$ cat config.mk
export PLATFORM = ihp-sg13g2
export DESIGN_NAME = bird_motion_flat
export DESIGN_NICKNAME = d
export VERILOG_FILES = /design/src/rtl/bird_motion_if.sv /design/src/rtl/bird_motion.sv /design/src/flat_wrapper.sv
export SDC_FILE = /design/constraint.sdc
export NUM_CORES = 1
export LEC_CHECK = 0
export BUFFER_PORTS_ARGS = -buffer_cell sg13g2_buf_2
export CORE_AREA = 20 20 83 86
export CTS_CLUSTER_SIZE = 6
export DETAILED_ROUTE_END_ITERATION = 10
export DIE_AREA = 0 0 103 106
export SYNTH_ARGS = -nofsm -noshare
export SYNTH_HDL_FRONTEND = slang
export SYNTH_SLANG_ARGS = --single-unit
$ cat constraint.sdc
create_clock -name clk -period 1.2 [get_ports clk]
set_input_delay 0.06 -clock clk [delete_from_list [all_inputs] [get_ports clk]]
set_output_delay 0.06 -clock clk [all_outputs]
set_load 0.02 [all_outputs]
$ cat src/rtl/bird_motion_if.sv
// Player-facing control/status bundle for the bird motion block.
// The block drives the status signals; the game logic drives the controls.
interface bird_motion_if #(
  parameter int ROWS = 16
);
  localparam int RW = $clog2(ROWS);

  logic          pause;
  logic          tick;
  logic          flap;
  logic          collide;
  logic [RW-1:0] bird_row;
  logic          dead;
  logic          flying;

  modport master (
    output pause, tick, flap, collide,
    input  bird_row, dead, flying
  );

  modport slave (
    input  pause, tick, flap, collide,
    output bird_row, dead, flying
  );
endinterface

$ cat src/rtl/bird_motion.sv
// Vertical bird motion: waits for the first flap, climbs RISE_ROWS gravity ticks
// per press, falls one row per tick otherwise, and dies on the floor or on a pipe.
module bird_motion #(
  parameter int ROWS      = 16,
  parameter int START_ROW = 7,
  parameter int RISE_ROWS = 2
) (
  input  logic       clk,
  input  logic       reset,
  bird_motion_if.slave bus
);
  localparam int RW = $clog2(ROWS);
  localparam int CW = (RISE_ROWS < 1) ? 1 : $clog2(RISE_ROWS + 1);

  localparam logic [RW-1:0] ROW_START = RW'(START_ROW);
  localparam logic [RW-1:0] ROW_FLOOR = RW'(ROWS - 1);
  localparam logic [CW-1:0] RISE_FULL = CW'(RISE_ROWS);
  localparam logic [CW-1:0] RISE_NEXT = CW'(RISE_ROWS - 1);

  typedef enum logic [1:0] {
    S_WAIT = 2'd0,
    S_FLY  = 2'd1,
    S_DEAD = 2'd2
  } state_e;

  state_e        state_q, state_d;
  logic [RW-1:0] row_q, row_d;
  logic [CW-1:0] rise_q, rise_d;
  logic          flap_q;
  logic          dead_q, dead_d;
  logic          flying_q, flying_d;

  logic          press;
  logic [RW-1:0] row_up;

  assign press = bus.flap & ~flap_q;
  // Climbing at the ceiling holds row 0 rather than wrapping.
  assign row_up = (row_q == '0) ? '0 : row_q - RW'(1);

  // Sampled even while paused so a press made during pause is dropped, not queued.
  always_ff @(posedge clk) begin
    if (reset) flap_q <= 1'b0;
    else       flap_q <= bus.flap;
  end

  always_ff @(posedge clk) begin
    if (reset) begin
      state_q  <= S_WAIT;
      row_q    <= ROW_START;
      rise_q   <= '0;
      dead_q   <= 1'b0;
      flying_q <= 1'b0;
    end else begin
      state_q  <= state_d;
      row_q    <= row_d;
      rise_q   <= rise_d;
      dead_q   <= dead_d;
      flying_q <= flying_d;
    end
  end

  always_comb begin
    state_d = state_q;
    row_d   = row_q;
    rise_d  = rise_q;

    if (!bus.pause) begin
      unique case (state_q)
        S_WAIT: begin
          if (press) begin
            state_d = S_FLY;
            rise_d  = RISE_FULL;
          end
        end

        S_FLY: begin
          // Priority: pipe hit, then press (with or without tick), then plain tick.
          if (bus.collide) begin
            state_d = S_DEAD;
          end else if (press && bus.tick) begin
            row_d  = row_up;
            rise_d = RISE_NEXT;
          end else if (press) begin
            rise_d = RISE_FULL;
          end else if (bus.tick) begin
            if (rise_q != '0) begin
              row_d  = row_up;
              rise_d = rise_q - CW'(1);
            end else if (row_q == ROW_FLOOR) begin
              state_d = S_DEAD;
            end else begin
              row_d = row_q + RW'(1);
            end
          end
        end

        S_DEAD: ;

        default: state_d = S_WAIT;
      endcase
    end

    dead_d   = (state_d == S_DEAD);
    flying_d = (state_d == S_FLY);
  end

  assign bus.bird_row = row_q;
  assign bus.dead     = dead_q;
  assign bus.flying   = flying_q;
endmodule
$ cat src/flat_wrapper.sv
// flat-port wrapper written by rule: the top's interface ports become plain ports
module bird_motion_flat 
#(
  parameter int ROWS      = 16,
  parameter int START_ROW = 7,
  parameter int RISE_ROWS = 2
)
  (clk, reset, bus_pause, bus_tick, bus_flap, bus_collide, bus_bird_row, bus_dead, bus_flying);
  bird_motion_if #(.ROWS(ROWS)) bus_i ();
  input  logic clk;
  input  logic reset;
  input wire logic [$bits(bus_i.pause)-1:0] bus_pause;
  input wire logic [$bits(bus_i.tick)-1:0] bus_tick;
  input wire logic [$bits(bus_i.flap)-1:0] bus_flap;
  input wire logic [$bits(bus_i.collide)-1:0] bus_collide;
  output wire logic [$bits(bus_i.bird_row)-1:0] bus_bird_row;
  output wire logic [$bits(bus_i.dead)-1:0] bus_dead;
  output wire logic [$bits(bus_i.flying)-1:0] bus_flying;
  assign bus_i.pause = bus_pause;
  assign bus_i.tick = bus_tick;
  assign bus_i.flap = bus_flap;
  assign bus_i.collide = bus_collide;
  assign bus_bird_row = bus_i.bird_row;
  assign bus_dead = bus_i.dead;
  assign bus_flying = bus_i.flying;
  bird_motion #(.ROWS(ROWS), .START_ROW(START_ROW), .RISE_ROWS(RISE_ROWS)) u_core (.clk(clk), .reset(reset), .bus(bus_i));
endmodule
# After elaboration in Yosys (flattened, before gate mapping)

Index checks and enable logic that the tools add are counted.

Flip-flop bits (word level): 11
Input bits: 6
Output and inout bits: 6
Logic and storage cells: 54

Add/subtract/negate cells: 3
Equal/unequal tests: 11
Muxes and demuxes: 22
Bitwise logic cells: 4
Reductions and logical operators: 8

Operator list:

| kind                  | count |
|---|---|
| $mux W2               | 14 |
| $mux W4               | 6 |
| $reduce_and A6 Y1     | 2 |
| $pmux W2 S3           | 1 |
| $reduce_bool A2 Y1    | 3 |
| $add A4 B1 Y4 const B | 1 |
| $eq A2 B1 Y1 const B  | 2 |
| $eq A2 B2 Y1 const B  | 2 |
| $eq A4 B4 Y1 const B  | 1 |
| $logic_not A4 Y1      | 1 |
| $ne A2 B2 Y1 const B  | 2 |
| $ne A4 B1 Y1 const B  | 1 |
| $ne A4 B2 Y1 const B  | 1 |
| $pmux W2 S2           | 1 |
| $sub A4 B1 Y4 const B | 1 |
| $ne A3 B1 Y1 const B  | 1 |
| $not A1 Y1            | 3 |
| $logic_not A2 Y1      | 1 |
| $ne A2 B1 Y1 const B  | 1 |
| $sub A2 B1 Y2 const B | 1 |
| $and A1 B1 Y1         | 1 |
| $logic_and A1 B1 Y1   | 1 |

# Longest topological paths before layout

Word-level depth: 10
Depth in mapped cells: 6
Mapped depth without buffers: 5

# Least setup slack after synthesis

OpenSTA, ideal clock, no wires.

Path type: reg-to-reg
Start: register u_core.row_q[0] (netlist: u_core.bus.bird_row[0])
End: register u_core.dead_q (netlist: u_core.bus.dead)
Setup time: 0.126 ns
Data arrival time: 0.933 ns
Data required time: 1.074 ns
Path slack: 0.141 ns
Cell stages (with the launch flop): 7
Buffers on the path: 1
Clock period less this slack: 1.059 ns
Cells stage by stage: dfrbpq_1 buf_8 nand4_1 nor4_2 a21oi_2 or3_1 a21oi_1

Word-level cells in the longest chain between the ends: 10

Ends and longest elaborated chain:

| what                   | RTL line           | source |
|---|---|---|
| start, declared        | bird_motion.sv:27  | `logic [RW-1:0] row_q, row_d;` |
| start signal, assigned | bird_motion.sv:55  | `row_q <= row_d;` |
| $eq A4 B4 Y1           | bird_motion.sv:89  | `end else if (row_q == ROW_FLOOR) begin` |
| $mux W2                | bird_motion.sv:89  |  |
| $mux W2                | bird_motion.sv:86  | `if (rise_q != '0) begin` |
| $mux W2                | bird_motion.sv:85  | `end else if (bus.tick) begin` |
| $mux W2                | bird_motion.sv:83  | `end else if (press) begin` |
| $mux W2                | bird_motion.sv:80  | `end else if (press && bus.tick) begin` |
| $mux W2                | bird_motion.sv:78  | `if (bus.collide) begin` |
| $pmux W2 S3            | bird_motion.sv:68  | `unique case (state_q)` |
| $mux W2                | bird_motion.sv:67  | `if (!bus.pause) begin` |
| $eq A2 B2 Y1           | bird_motion.sv:103 | `dead_d = (state_d == S_DEAD);` |
| end signal, assigned   | bird_motion.sv:51  | `dead_q <= 1'b0;` |
| end signal, assigned   | bird_motion.sv:57  | `dead_q <= dead_d;` |
| end, declared          | bird_motion.sv:30  | `logic dead_q, dead_d;` |

No other way between the ends.
A chain may end at the register's enable or synchronous reset.

# Final worst setup path

Start: register u_core.rise_q[1]
End: register u_core.rise_q[0]

Word-level cells in the longest chain between the ends: 3

Ends and longest elaborated chain:

| what                               | RTL line          | source |
|---|---|---|
| start, declared                    | bird_motion.sv:28 | `logic [CW-1:0] rise_q, rise_d;` |
| start signal, assigned             | bird_motion.sv:56 | `rise_q <= rise_d;` |
| $reduce_bool A2 Y1                 | bird_motion.sv:86 |  |
| $ne A4 B1 Y1 (no source line)      | -                 |  |
| $reduce_and A6 Y1 (no source line) | -                 |  |

No other way between the ends.

==> flow_metrics.env <==
export IMPL_tap_cells=0
export IMPL_synth_commonest_cells="dfrbpq_1 (11), a21oi_1 (10), o21ai_1 (7), nand2_1 (6)"
export IMPL_critPathLaunchType="flip-flop"
export IMPL_diodes=0
export IMPL_rrSetupSlack_ns=0.09
export IMPL_io_buffers=11
export IMPL_irDropWorstVdd_mv=2.61
export IMPL_ant_nets=0
export IMPL_cts_hold_buf=0
export IMPL_slew_violations=0
export IMPL_drt_initial_drc_count=28
export IMPL_crit_slowest_cell="a221oi_1"
export IMPL_drt_pass1_iterations=4
export IMPL_tightest_slew_ns=0.270
export IMPL_worst_clock_skew_ns=0.00289
export IMPL_dieWidth_um=103
export IMPL_maxSlewHeadroom_pct=89.2
export IMPL_htree_num_levels=1
export IMPL_clockBufferDepth=2
export IMPL_crit_arrival_ns=1.16
export IMPL_clkTransAtPathRegs_ns=0.07
export IMPL_hold_class="in -> reg"
export IMPL_start_util_pct=33.8
export IMPL_synth_top_cell_area_share_pct=42.2
export IMPL_grt_pass1_vias=662
export IMPL_fin_crit_sh_pct=92.8
export IMPL_die_y_um=106
export IMPL_synth_area_per_cell_um2=15.0
export IMPL_area_delta_synth_final_pct=18.2
export IMPL_synth_most_common_cell="dfrbpq_1"
export IMPL_io_pins=12
export IMPL_slowest_delay_ns=0.26
export IMPL_core_um2=3770
export IMPL_status="finished, final reports clean"
export IMPL_setup_worst_path_end_class="flip-flop"
export IMPL_syn_inst=85
export IMPL_grt_max_degree=9
export IMPL_grt_setup_unrepaired="no"
export IMPL_synth_distinct_cells=29
export IMPL_synth_ff_type="dfrbpq_1"
export IMPL_cts_buffers=3
export IMPL_cap_violations=0
export IMPL_drive_gt1_share_pct=16.4
export IMPL_finish_instance_area_um2=1510
export IMPL_die_area_um2=10900
export IMPL_drt_metal2_wl_mm=1.27
export IMPL_crit_required_ns=1.24
export IMPL_ctsResizeCount=0
export IMPL_synth_top_area_cell="dfrbpq_1"
export IMPL_drc=0
export IMPL_period_minus_slack_ns=1.11
export IMPL_netlist_area_um2=1280
export IMPL_worstSetupPathType="reg -> reg"
export IMPL_cp_max_fo=5
export IMPL_yosysWarnings=1
export IMPL_cts_sinks=11
export IMPL_place_congestion=0.489
export IMPL_grt_pass1_wl_mm=3.87
export IMPL_cts_tree="done"
export IMPL_cts_setup_buffers=0
export IMPL_post_route_util_pct=40.0
export IMPL_leakage_nw=144
export IMPL_insertion_delay_ns=0.17
export IMPL_vias=673
export IMPL_wl_metal4_um=42
export IMPL_grt_overflow_total=0
export IMPL_totalWireLength_mm=2.32
export IMPL_hold_violations=0
export IMPL_track_usage_pct=3.23
export IMPL_rows=16
export IMPL_cts_root_buf="buf_2"
export IMPL_ys_seq_elements=11
export IMPL_dpl_instance_area_um2=1480
export IMPL_wl_per_cell_um=20.0
export IMPL_dp_hpwl_mm=1.83
export IMPL_fmaxAchievable_ghz=0.898
export IMPL_wl_metal3_mm=1.01
export IMPL_drv_fanout=0
export IMPL_pwr_density_cell_nw_per_um2=475
export IMPL_viasPerCell=5.80
export IMPL_finalSetupTns_ns=0
export IMPL_finalNetCount=123
export IMPL_crit_path_cell_trace="nor2_2 -> or2_1 -> a221oi_1 -> mux2_1 -> a21oi_1"
export IMPL_synth_area_leaders="dfrbpq_1 (42%), a21oi_1 (7.1%), o21ai_1 (5.0%)"
export IMPL_setup_violations_final=0
export IMPL_antenna_found_initial=0
export IMPL_ys_seq_area_share_pct=42.2
routing by layer:
metal   GRT usage [%]  share of wire (%)  vias to the layer above
Metal5              0                  0                        -
Metal4              0                1.8                        0
Metal3           4.90                 43                       10
Metal2           8.55                 55                      297
Metal1              -                  -                      366
state kept, by name (all words and copies together), names as in the netlist:
signal / count
u_core.bus.flying: 1
u_core.bus.dead: 1
u_core.flap_q: 1
u_core.rise_q: 2
u_core.bus.bird_row: 4
u_core.state_q: 2
cells by family (layout without fill, tap and decap cells):
kind of cell,after synthesis,count (layout),share of synthesized area [%]
other,1,11,0.569
AND/OR/NAND/NOR,41,41,31.4
buffers and inverters,7,28,4.55
XOR/XNOR,1,1,1.14
flip-flops,11,11,42.2
multiplexers,1,1,1.42
AO/OA/AOI/OAI,23,23,18.6
cell usage in the layout (no fill, tap or decap), drive strengths merged:
master	instances
a21oi	11
a221oi	4
a22oi	1
and2	1
and3	3
buf	22
dfrbpq	11
inv	6
mux2	1
nand2	7
nand2b	3
nand3	3
nand3b	1
nand4	3
nor2	5
nor2b	3
nor3	5
nor4	2
o21ai	7
or2	3
or3	2
tiehi	11
xnor2	1
worst paths after layout:
kind | depth (start not counted) | endpoint | start
worst max-delay path | 5 | u_core.rise_q[0] | u_core.rise_q[1]
worst min register to register | 2 | u_core.bus.bird_row[0] | u_core.bus.bird_row[0]
worst max register to register | 5 | u_core.rise_q[0] | u_core.rise_q[1]
worst min-delay path | 2 | u_core.flap_q | bus_flap
power breakdown:
group / switching (mW) / total (mW) / internal [mW]
Sequential: 0.00557 / 0.499 / 0.494
Combinational: 0.0502 / 0.0823 / 0.0322
Clock: 0.0810 / 0.134 / 0.0527
Total: 0.137 / 0.716 / 0.579
final cells by class:
type,instances,area [um2]
fillers,251,2270
multi-input cells,66,671
flip-flops and latches,11,539
clock inverters,1,5.44
inverters,5,27.2
clock buffers,3,27.2
tie cells,11,79.8
repair buffers,19,158
metrics by stage:
stage          cells  hold slack (ns)  total power, mW  worst slack, ns
3_5_place_dp     112            0.241            0.590            0.120
5_1_grt          116           0.0414            0.748           0.0175
2_1_floorplan     95            0.150            0.565            0.141
6_report         116           0.0572            0.716           0.0860
4_1_cts          116           0.0467            0.725           0.0931
3_3_place_gp     112            0.234            0.589            0.138
critical path: cells and delay by family (launching register included):
| family | cells | cell delay, ns |
|---|---|---|
| DFF | 1 | 0.25 |
| and+or+nand+nor | 2 | 0.20 |
| AOI/OAI and AO/OA | 2 | 0.32 |
| muxes | 1 | 0.22 |
Power figures use the tool's default switching activity.
